`config.mk`:
```
export PLATFORM = asap7
export DESIGN_NAME = y86_fetch
export DESIGN_NICKNAME = d
export VERILOG_FILES = /design/src/rtl/y86_pkg.sv /design/src/rtl/y86_fetch_ilen.sv /design/src/rtl/y86_fetch.sv
export SDC_FILE = /design/constraint.sdc
export NUM_CORES = 1
export LEC_CHECK = 0
export BUFFER_PORTS_ARGS = -buffer_cell BUFx2_ASAP7_75t_R
export CELL_PAD_IN_SITES_DETAIL_PLACEMENT = 0
export CELL_PAD_IN_SITES_GLOBAL_PLACEMENT = 1
export CORE_UTILIZATION = 45
export CORNER = TC
export DETAILED_ROUTE_END_ITERATION = 10
export PLACE_DENSITY = 0.95
export REMOVE_ABC_BUFFERS = 1
export SLEW_MARGIN = 20
export SYNTH_ARGS = -nofsm -noshare
export SYNTH_HDL_FRONTEND = slang
export SYNTH_HIERARCHICAL = 1
export SYNTH_MINIMUM_KEEP_SIZE = 0
export SYNTH_SLANG_ARGS = --single-unit
```
`constraint.sdc`:
```
# times in ps, capacitances in fF
create_clock -name clk -period 750 [get_ports clk]
set_input_delay 75 -clock clk [delete_from_list [all_inputs] [get_ports clk]]
set_output_delay 75 -clock clk [all_outputs]
set_load 10 [all_outputs]
```
`src/rtl/y86_pkg.sv`:
```
// Shared y86 fetch definitions: instruction codes, status codes, register
// sentinel, fetch FSM states and the F/D pipeline register layout.
package y86_pkg;

    localparam logic [3:0] I_HALT   = 4'h0;
    localparam logic [3:0] I_NOP    = 4'h1;
    localparam logic [3:0] I_RRMOVL = 4'h2;
    localparam logic [3:0] I_IRMOVL = 4'h3;
    localparam logic [3:0] I_RMMOVL = 4'h4;
    localparam logic [3:0] I_MRMOVL = 4'h5;
    localparam logic [3:0] I_OPL    = 4'h6;
    localparam logic [3:0] I_JXX    = 4'h7;
    localparam logic [3:0] I_CALL   = 4'h8;
    localparam logic [3:0] I_RET    = 4'h9;
    localparam logic [3:0] I_PUSHL  = 4'hA;
    localparam logic [3:0] I_POPL   = 4'hB;

    localparam logic [3:0] RNONE = 4'hF;

    localparam logic [2:0] STAT_AOK = 3'd1;
    localparam logic [2:0] STAT_HLT = 3'd2;
    localparam logic [2:0] STAT_ADR = 3'd3;
    localparam logic [2:0] STAT_INS = 3'd4;

    typedef enum logic [1:0] {
        S_RUN      = 2'd0,
        S_WAIT_RET = 2'd1,
        S_HALT     = 2'd2,
        S_ERR      = 2'd3
    } fetch_state_t;

    typedef struct packed {
        logic        valid;
        logic [3:0]  icode;
        logic [3:0]  ifun;
        logic [3:0]  ra;
        logic [3:0]  rb;
        logic [31:0] valc;
        logic [31:0] valp;
        logic [31:0] pc;
        logic [2:0]  stat;
    } fd_t;

    // A bubble is a NOP that decode must ignore.
    function automatic fd_t fd_bubble();
        fd_t b;
        b.valid = 1'b0;
        b.icode = I_NOP;
        b.ifun  = 4'h0;
        b.ra    = RNONE;
        b.rb    = RNONE;
        b.valc  = 32'h0;
        b.valp  = 32'h0;
        b.pc    = 32'h0;
        b.stat  = STAT_AOK;
        return b;
    endfunction

endpackage

```
`src/rtl/y86_fetch_ilen.sv`:
```
// Combinational instruction-length decoder: icode -> length, whether a
// register byte and/or a 32-bit constant follow, and whether icode is legal.
module y86_ilen
    import y86_pkg::*;
(
    input  logic [3:0] icode,
    output logic [2:0] len,
    output logic       need_regs,
    output logic       need_valc,
    output logic       ok
);

    always_comb begin
        len       = 3'd1;
        need_regs = 1'b0;
        need_valc = 1'b0;
        ok        = 1'b1;
        case (icode)
            I_HALT, I_NOP, I_RET: ;
            I_RRMOVL, I_OPL, I_PUSHL, I_POPL: begin
                len       = 3'd2;
                need_regs = 1'b1;
            end
            I_IRMOVL, I_RMMOVL, I_MRMOVL: begin
                len       = 3'd6;
                need_regs = 1'b1;
                need_valc = 1'b1;
            end
            I_JXX, I_CALL: begin
                len       = 3'd5;
                need_valc = 1'b1;
            end
            default: ok = 1'b0;
        endcase
    end

endmodule

```
`src/rtl/y86_fetch.sv`:
```
// y86 fetch stage: owns the PC, splits the IRAM window into instruction
// fields, predicts the next PC and fills the F/D register for decode.
module y86_fetch
    import y86_pkg::*;
#(
    parameter logic [31:0] RESET_PC = 32'h0,
    parameter int          MEM_SIZE = 4096
) (
    input  logic        clk,
    input  logic        reset,
    input  logic        stall,
    input  logic        bubble,
    input  logic        redirect,
    input  logic [31:0] redirect_pc,
    output logic [31:0] iaddr,
    input  logic [47:0] idata,
    output logic        d_valid,
    output logic [3:0]  d_icode,
    output logic [3:0]  d_ifun,
    output logic [3:0]  d_rA,
    output logic [3:0]  d_rB,
    output logic [31:0] d_valC,
    output logic [31:0] d_valP,
    output logic [31:0] d_pc,
    output logic [2:0]  d_stat,
    output logic [1:0]  fetch_state
);

    localparam logic [32:0] MEM_LIMIT = 33'(MEM_SIZE);

    logic [31:0]  pc, pc_next, valp, pred_pc;
    fetch_state_t state, state_next;
    fd_t          fd, fd_next, fetched;
    logic [2:0]   len;
    logic         need_regs, need_valc, ok, adr;

    y86_ilen u_ilen (
        .icode    (idata[7:4]),
        .len      (len),
        .need_regs(need_regs),
        .need_valc(need_valc),
        .ok       (ok)
    );

    assign valp = pc + {29'b0, len};
    // Range check in 33 bits so a PC near the top of the address space faults.
    assign adr  = ({1'b0, pc} + {30'b0, len}) > MEM_LIMIT;

    always_comb begin
        fetched.valid = 1'b1;
        fetched.icode = idata[7:4];
        fetched.ifun  = idata[3:0];
        fetched.ra    = need_regs ? idata[15:12] : RNONE;
        fetched.rb    = need_regs ? idata[11:8]  : RNONE;
        fetched.valc  = 32'h0;
        if (need_valc)
            fetched.valc = need_regs ? idata[47:16] : idata[39:8];
        fetched.valp  = valp;
        fetched.pc    = pc;
        if (adr)
            fetched.stat = STAT_ADR;
        else if (!ok)
            fetched.stat = STAT_INS;
        else if (idata[7:4] == I_HALT)
            fetched.stat = STAT_HLT;
        else
            fetched.stat = STAT_AOK;
    end

    assign pred_pc = (fetched.icode == I_JXX || fetched.icode == I_CALL) ?
                     fetched.valc : valp;

    // The stage only advances when neither stalled nor bubbled; any held-off
    // fetch is simply retried from the same PC.
    always_comb begin
        pc_next    = pc;
        state_next = state;
        fd_next    = fd;
        if (redirect) begin
            pc_next    = redirect_pc;
            state_next = S_RUN;
            fd_next    = fd_bubble();
        end else if (stall) begin
            if (bubble)
                fd_next = fd_bubble();
        end else if (bubble) begin
            fd_next = fd_bubble();
        end else if (state == S_RUN) begin
            fd_next = fetched;
            pc_next = pred_pc;
            case (fetched.stat)
                STAT_ADR, STAT_INS: state_next = S_ERR;
                STAT_HLT:           state_next = S_HALT;
                default:            state_next = (fetched.icode == I_RET) ?
                                                 S_WAIT_RET : S_RUN;
            endcase
        end else begin
            fd_next = fd_bubble();
        end
    end

    always_ff @(posedge clk) begin
        if (reset) begin
            pc    <= RESET_PC;
            state <= S_RUN;
            fd    <= fd_bubble();
        end else begin
            pc    <= pc_next;
            state <= state_next;
            fd    <= fd_next;
        end
    end

    assign iaddr       = pc;
    assign fetch_state = state;
    assign d_valid     = fd.valid;
    assign d_icode     = fd.icode;
    assign d_ifun      = fd.ifun;
    assign d_rA        = fd.ra;
    assign d_rB        = fd.rb;
    assign d_valC      = fd.valc;
    assign d_valP      = fd.valp;
    assign d_pc        = fd.pc;
    assign d_stat      = fd.stat;

endmodule

```
Word-level counts from Yosys, hierarchy flattened
Cells that the tools add are included.
{ "word_totals": {"in_bits": 85, "elab_cells": 69, "reg_bits": 150} }
{ "op_classes": {"mux": 22, "n_reduce_logical": 14, "order_cmp": 1, "addsub": 2, "bitwise": 2, "n_eq_ne": 17} }
{ "op_table": {"columns": ["op", "count"], "rows": [
  ["two-way mux 116 bit", 4],
  ["two-way mux 32 bit", 7],
  ["adder 32 x 3 -> 33 bit", 1],
  ["> comparator 33 x 13 -> 1 bit (second input constant)", 1],
  ["adder 32 x 3 -> 32 bit", 1],
  ["== test 4 x 3 -> 1 bit (second input constant)", 4],
  ["== test 4 bit (second input constant)", 4],
  ["OR reduction 12 bit", 1],
  ["one-hot mux 3 bit (3 select lines)", 1],
  ["== test 4 x 2 -> 1 bit (second input constant)", 2],
  ["two-way mux 4 bit", 2],
  ["OR reduction 7 bit", 1],
  ["== test 3 x 2 -> 1 bit (second input constant)", 2],
  ["two-way mux 3 bit", 2],
  ["inequality test 2 x 1 -> 1 bit (second input constant)", 3],
  ["AND reduction 3 bit", 2],
  ["OR reduction 2 bit", 3],
  ["OR reduction 5 bit", 1],
  ["== test 4 x 1 -> 1 bit (second input constant)", 1],
  ["logical NOT 4 bit", 1],
  ["two-way mux 1 bit", 4],
  ["one-hot mux 2 bit (2 select lines)", 1],
  ["OR reduction 4 bit", 1],
  ["== test 3 bit (second input constant)", 1],
  ["6 further kinds", 7]
]} }

Logic depth before layout (Yosys ltp)
Gate-level depths: netlist of run 1.
{ "depth": {"depth_word": 10, "mapped_depth": 14, "ltp_nobuf": 13} }

Modules after synthesis
The synthesis of run 1 kept the hierarchy.
{ "modules_own_cells": {"columns": ["mod", "n_inst", "cells_each", "area_each_um2"], "rows": [
  ["y86_fetch", 1, 1030, 123.011],
  ["y86_ilen", 1, 12, 1.123]
]} }

Least setup slack after synthesis of run 1
Ideal clock, no wire load.
{ "synth_timing": {"path_kind": "input -> register", "startpoint": "input port idata[4]", "endpoint": "register fd, in the netlist d_stat[0]", "required_time_ps": 742.6, "path_buffers": 3, "stages": 14, "arrival_ps": 486.4, "setup_time_ps": 7.4, "path_slack_ps": 256.3, "cell_sequence": "NAND2x2 AND3x2 AO21x2 BUFx2 INVx1 AO211x2 AO21x1 BUFx3 BUFx3 OR4x1 AO22x1 OR5x1 OR4x1 OA33x2"} }
{ "synth_between": {"elab_chain_cells": 9} }
{ "synth_rtl": {"columns": ["element", "line", "text"], "rows": [
  ["start: declaration", "y86_fetch.sv:16", "input logic [47:0] idata,"],
  ["== test 4 x 2 -> 1 bit, or another cell as far along", "y86_fetch_ilen.sv:18", "case (icode)"],
  ["OR reduction 4 bit, or another cell as far along", null, null],
  ["one-hot mux 3 bit (3 select lines) *", "y86_fetch_ilen.sv:18", null],
  ["named net len[1]", "y86_fetch.sv:34", "logic [2:0] len;"],
  ["adder 32 x 3 -> 33 bit *", "y86_fetch.sv:47", "assign adr = ({1'b0, pc} + {30'b0, len}) > MEM_LIMIT;"],
  ["> comparator 33 x 13 -> 1 bit *", "y86_fetch.sv:47", null],
  ["two-way mux 3 bit *", "y86_fetch.sv:60", "if (adr)"],
  ["two-way mux 116 bit *", "y86_fetch.sv:88", "end else if (state == S_RUN) begin"],
  ["two-way mux 116 bit *", "y86_fetch.sv:86", "end else if (bubble) begin"],
  ["two-way mux 116 bit *", "y86_fetch.sv:83", "end else if (stall) begin"],
  ["end signal: assignment", "y86_fetch.sv:106", "fd <= fd_bubble();"],
  ["end signal: assignment", "y86_fetch.sv:110", "fd <= fd_next;"],
  ["end: declaration", "y86_fetch.sv:33", "fd_t fd, fd_next, fetched;"]
]} }
The timed path passes the listed nets; every way through them passes the cells marked *.
A chain may end at the register's enable or synchronous reset.

Worst setup path after layout of run 1
{ "layout_timing": {"startpoint": "input port idata[6]", "endpoint": "register fd, in the netlist d_stat[0]"} }
{ "layout_between": {"elab_chain_cells": 9} }
{ "layout_rtl": {"columns": ["element", "line"], "rows": [
  ["== test 4 x 2 -> 1 bit, or another cell as far along", "y86_fetch_ilen.sv:18"],
  ["OR reduction 4 bit, or another cell as far along", null],
  ["one-hot mux 3 bit (3 select lines)", "y86_fetch_ilen.sv:18"],
  ["adder 32 x 3 -> 33 bit", "y86_fetch.sv:47"],
  ["> comparator 33 x 13 -> 1 bit", "y86_fetch.sv:47"],
  ["two-way mux 3 bit *", "y86_fetch.sv:60"],
  ["two-way mux 116 bit *", "y86_fetch.sv:88"],
  ["two-way mux 116 bit *", "y86_fetch.sv:86"],
  ["two-way mux 116 bit *", "y86_fetch.sv:83"]
]} }
Every way passes the cells marked *; elsewhere a longest branch is shown, timed or not.

==> results of run 1 <==
-- worst register-to-register path, delay by kind of cell, from the launching register on --
family,cells,stage delay [ps]
buffers and inverters,1,29
xor gates and xnor gates,1,40
AOI/OAI and AO/OA,3,185
DFF,1,71
and+or+nand+nor,3,173
-- how the worst min path moves through the flow --
stage / endpoint / slack, ps
2_1_floorplan: d_stat[2] / 61
3_3_place_gp: d_stat[2] / 63
3_5_place_dp: d_stat[2] / 64
4_1_cts: d_ifun[1] / 23
5_1_grt: d_ifun[0] / 18
6_report: d_ifun[2] / 23
-- per-stage QoR --
step | worst slack (ps) | utilization, %
after floorplan | 36.84 | -
after global placement | 95.76 | 50.93
after detailed placement | 90.37 | 51.09
after CTS | 172.8 | 53.12
after global routing | 152.0 | 53.12
final | 155.7 | 53.12
-- placed cells by master (no fill, tap or decap), drive strengths merged, types with 6 or more instances in the layout --
| master | n |
|---|---|
| DFFHQN | 150 |
| AO22 | 6 |
| AOI211 | 6 |
| OA33 | 9 |
| INV | 174 |
| BUF | 271 |
| AND2 | 148 |
| AND3 | 17 |
| OR2 | 22 |
| AO21 | 61 |
| OA211 | 32 |
| AO32 | 97 |
| OR4 | 24 |
| XNOR2 | 21 |
| OR5 | 11 |
| NOR2 | 33 |
| OAI22 | 8 |
| NAND2 | 34 |
| OAI21 | 16 |
| OA21 | 17 |
| OR3 | 42 |
| AOI21 | 16 |
-- cell families after synthesis --
group | Yosys count | share of synthesized area, %
AO/OA/AOI/OAI | 276 | 25.65
XOR/XNOR | 22 | 2.866
adder cells (fa/ha/maj) | 1 | 0.1644
flip-flops | 150 | 35.24
AND/OR/NAND/NOR | 338 | 24.85
buffers and inverters | 255 | 11.23
-- sequential cells by signal, summed over array words and instances, names as in the netlist --
register	flops
d_pc	32
d_valC	32
d_valP	32
iaddr	32
d_icode	4
d_ifun	4
d_rA	4
d_rB	4
d_stat	3
fetch_state	2
d_valid	1
-- area by class of cell --
type | instances | area (um2) | share of cell area [%]
inverter | 167 | 7.334 | 5.056
clock buffer | 25 | 4.899 | 3.378
sequential | 150 | 43.74 | 30.16
tap | 122 | 3.558 | 2.453
timing repair buffer | 246 | 18.40 | 12.69
multi-input combinational | 637 | 66.46 | 45.82
clock inverter | 7 | 0.6561 | 0.4524
-- metal layers --
metal | track usage [%] | vias up | share of wire, %
M5 | 3.759 | 6 | 4.6
M6 | 0.01793 | 2 | 0.057
M4 | 5.052 | 166 | 15
M3 | 22.96 | 957 | 45
M2 | 27.50 | 5637 | 36
M7 | 0.06550 | - | 0.057
M1 | - | 3940 | -
-- power by group through the flow --
stage | clock network, uW | registers, uW | logic (uW)
global placement | 0 | 257 | 116
detailed placement | 0 | 257 | 117
CTS | 240 | 250 | 118
finish | 240 | 249 | 118
global route | 248 | 249 | 122
floorplan | 0 | 256 | 84.9
==> reports/metrics.csv, run 1 <==
metric,value,unit
status,completed,
period_needed,594.3,ps
start_kind,input pin,
critical_path_class,input pin to flop,
grt_pass1_vias,9333,
maxCapViolCount,0,
viasPerCell,7.908,
clk_latency,87,ps
placed_cells,1322,
endpoint_kind,flop,
ys_top_cells_by_count,"INVx1 (166), DFFHQNx1 (150), AND2x2 (148), AO32x1 (97), BUFx2 (82)",
drtPass1Iterations,4,
timing.fmax,1683,MHz
finalWirelength,3.538,mm
crit_top_cell,OR4x1,
slew_violations,0,
syn_inst,1042,
die-area,346.3,um2
fin_crit_sh,79.24,%
hp-class,input pin to flop,
cellPowerDensity,4188,nW/um2
timing.critical_path.from,idata[6],
drtAntennaViolNets,0,
drt_first_iter_violations,352,
synth_seq_cells,150,
comb_power_share,19.5,%
synthFlopType,DFFHQNx1,
crit_end,d_stat[0],
finish.instance_area,145.0,um2
swShare,29.69,%
synthDominantCellAreaShare,35.24,%
crit_chain,"BUFx2, INVx1, OA21x2, OAI21x1, NOR2x1, AO21x1, OR4x1, XNOR2x1, OR5x1, OR4x1, OA33x2",
power,607.5,uW
path_max_fanout,28,
numCtsBuffers,17,
internal_power,427.0,uW
rsz0062_at_grt,false,
path_depth,11,
wire_per_inst,2.613,um
setup-tns-final,0,ps
finalSetupViolCount,0,
place_area,139.5,um2
max-slew-margin-rel,30.11,%
yosysMostFrequentCell,INVx1,
io_pins,235,
postCtsSetupBuffers,0,
crit_required,822,ps
area_growth,16.84,%
place_congestion,0.5905,
place_hpwl,2.501,mm
crit_family,compound AO/OA/AOI/OAI gates,
port_buffers,234,
p_leak,0.1371,uW
coreArea,273.0,um2
synth.avg_cell_area,0.1191,um2
timing.rr.end,d_stat[0],
p_sw,180.4,uW
worstPathArrival,667,ps
cts_hold_buf,0,
r2r_setup_slack,247,ps
layout.nets,1305,
drc,0,
synthArstFlopShare,0,%
die_h,18.61,um
nFillCells,1491,
clk_pin_slew,17,ps
stdcell_count,1354,
fin_skew,5.712,ps
wl_m2,1.257,mm
synth_cell_type_count,41,
finalHoldViolations,0,
cpPeakStageDelay,97,ps
critPathBufInv,2,
r2r_start,iaddr[1],
wl_m3,1.593,mm
ff2ff_path_depth,8,
grt_pass1_wl,5.196,mm
hold_slack,23.32,ps
hold_depth,3,
ys_seq_area_share,35.24,%
num_rows,61,
routed-via-count,10710,
netlist_area,124.1,um2
power_frac_clock,39.4,%
grt_overflow,0,
clockBufferDepth,2,
ir_worst_vdd,0.002030,V
grt_max_degree,130,
cts_root_buf,BUFx4,
cts_resized,0,
yosys.area.top_type,DFFHQNx1,
worst_slew_pin_slew,223.6,ps
seqPwrFrac,41.1,%
initial_core_util,45.46,%
crit_slowest_cell,AO21x1,
cts_tree,built,
hp-start,idata[2],
wl_m4,517,um
clock-sinks,150,
h-tree-depth,4,
diodes,0,
ys_warn_count,33,
grt_usage,12.05,%
die_w,18.61,um
drive_gt1_share,43.67,%
yosys-top-cells-area,"DFFHQNx1 (35%), AND2x2 (10%), AO32x1 (9.1%)",
(Power assumes the default switching activity.)
==> run 2, diff against run 1 <==
Settings changed: ABC_AREA set to 1, CORE_UTILIZATION 45 to 42, PLACE_DENSITY 0.95 to 0.9.
Clock period 750 ps to 610 ps, I/O delays scaled along.
==> reports/metrics.csv, run 2 <==
metric,value,unit
finalSetupViolCount,0,
port_buffers,234,
crit_chain,"INVx1, OR4x1, NOR2x1, INVx1, OR3x1, AOI21x1",
drtPass1Iterations,6,
numCtsBuffers,17,
ys_top_cells_by_count,"INVx1 (199), DFFHQNx1 (150), AND2x2 (116), AO32x1 (103), OA21x2 (103)",
worst_slew_pin_slew,219.4,ps
synth.avg_cell_area,0.1188,um2
coreArea,293.9,um2
io_pins,235,
timing.rr.end,iaddr[11],
period_needed,456.9,ps
wl_m4,519,um
cts_resized,0,
grt_pass1_vias,9549,
cpPeakStageDelay,128,ps
maxCapViolCount,0,
grt_usage,11.68,%
num_rows,63,
netlist_area,125.9,um2
die-area,373.0,um2
start_kind,flop,
routed-via-count,10490,
fin_skew,7.698,ps
synthArstFlopShare,0,%
r2r_start,fetch_state[0],
grt_overflow,0,
crit_required,679,ps
critical_path_class,flop to flop,
cts_hold_buf,6,
fin_crit_sh,74.90,%
hold_slack,1.443,ps
drc,0,
min_to,iaddr[1],
path_max_fanout,26,
layout.nets,1345,
diodes,0,
initial_core_util,42.83,%
ys_warn_count,33,
nFillCells,1657,
drt_first_iter_violations,302,
crit_slowest_cell,NOR2x1,
yosysMostFrequentCell,INVx1,
drive_gt1_share,44.50,%
die_h,19.31,um
slew_violations,0,
ys_seq_area_share,34.75,%
worstPathArrival,526,ps
hp-start,reset,
ff2ff_path_depth,6,
synthDominantCellAreaShare,34.75,%
endpoint_kind,flop,
final_common_cell,BUFx2,
setup-tns-final,0,ps
drtAntennaViolNets,0,
finalWirelength,3.612,mm
wire_per_inst,2.584,um
grt_max_degree,87,
hp-class,input pin to flop,
ir_worst_vdd,0.001861,V
wl_m2,1.281,mm
place_hpwl,2.629,mm
h-tree-depth,4,
seqCellArea,43.74,um2
rsz0062_at_grt,false,
clk_pin_slew,17,ps
synth_seq_cells,150,
place_congestion,0.6150,
yosys-top-cells-area,"DFFHQNx1 (35%), AO32x1 (9.5%), OA21x2 (8.4%)",
grt_pass1_wl,5.331,mm
timing.fmax,2189,MHz
crit_top_cell,INVx1,
clock-sinks,150,
synth_cell_type_count,34,
cellPowerDensity,5242,nW/um2
finalHoldViolations,0,
clk_latency,88,ps
viasPerCell,7.503,
cts_root_buf,BUFx4,
die_w,19.31,um
hold_depth,2,
clockBufferDepth,2,
wl_m3,1.652,mm
multiInputGateArea,67.27,um2
layout_common_cells,"BUFx2 (241), INVx1 (196), DFFHQNx1 (150)",
area_growth,18.84,%
syn_inst,1060,
r2r_setup_slack,153,ps
postCtsSetupBuffers,0,
cts_tree,built,
yosys.area.top_type,DFFHQNx1,
synthFlopType,DFFHQNx1,
p_leak,0.1401,uW
status,completed,
max-slew-margin-rel,31.45,%
[run 2: layout make-up]
class	instances	share of cell area, %
Tap cell	126	2.456
Clock inverter	9	0.5652
Timing Repair Buffer	254	12.85
Clock buffer	23	3.635
Sequential cell	150	29.24
Inverter	209	6.286
Multi-Input combinational cell	627	44.97
[run 2: how the worst max path moves through the flow]
stage | start | end | slack (ps)
6_report | fetch_state[0] | iaddr[11] | 153
5_1_grt | fetch_state[0] | iaddr[11] | 147
4_1_cts | fetch_state[0] | iaddr[16] | 166
3_5_place_dp | idata[5] | d_stat[0] | 102
3_3_place_gp | idata[5] | d_stat[0] | 111
2_1_floorplan | idata[4] | d_stat[0] | 75
[run 2: power breakdown]
| group | switching, uW | internal, uW | total (uW) |
|---|---|---|---|
| logic | 95.4 | 55.0 | 151 |
| clock network | 130 | 198 | 328 |
| registers | 6.24 | 300 | 306 |
[run 2: cells by family (layout without fill, tap and decap cells)]
family          Yosys count  count (layout)  synth area share, %
flops                   150             150                34.75
fa+ha+maj                 1               1               0.1621
buf+inv                 283             495                11.81
simple gates            297             297                23.04
compound gates          309             309                27.69
xor+xnor                 20              20                2.548
[run 2: per-stage QoR]
step | worst slack (ps) | instance area, um2 | power, uW | instances | utilization (%)
final | 153.1 | 149.6 | 784.3 | 1398 | 50.90
after global routing | 147.1 | 149.6 | 799.4 | 1398 | 50.90
after CTS | 166.0 | 148.9 | 783.6 | 1395 | 50.65
after detailed placement | 102.1 | 142.2 | 463.9 | 1357 | 48.37
after global placement | 110.6 | 142.2 | 463.4 | 1357 | 48.37
after floorplan | 74.97 | 120.4 | 423.9 | 986 | -
[run 2: critical path, delay by kind of cell (launching register included)]
kind / cells / cell delay (ps)
buffers and inverters: 2 / 86
AOI/OAI and AO/OA: 1 / 14
and+or+nand+nor: 3 / 270
DFF: 1 / 59
[run 2: metal layers]
layer,vias up,part of all wire (%),GRT usage [%]
M1,3933,-,-
M2,5549,35,26.43
M3,836,46,22.39
M4,171,14,5.129
M5,0,4.3,3.282
M6,0,0,0
M7,-,0,0
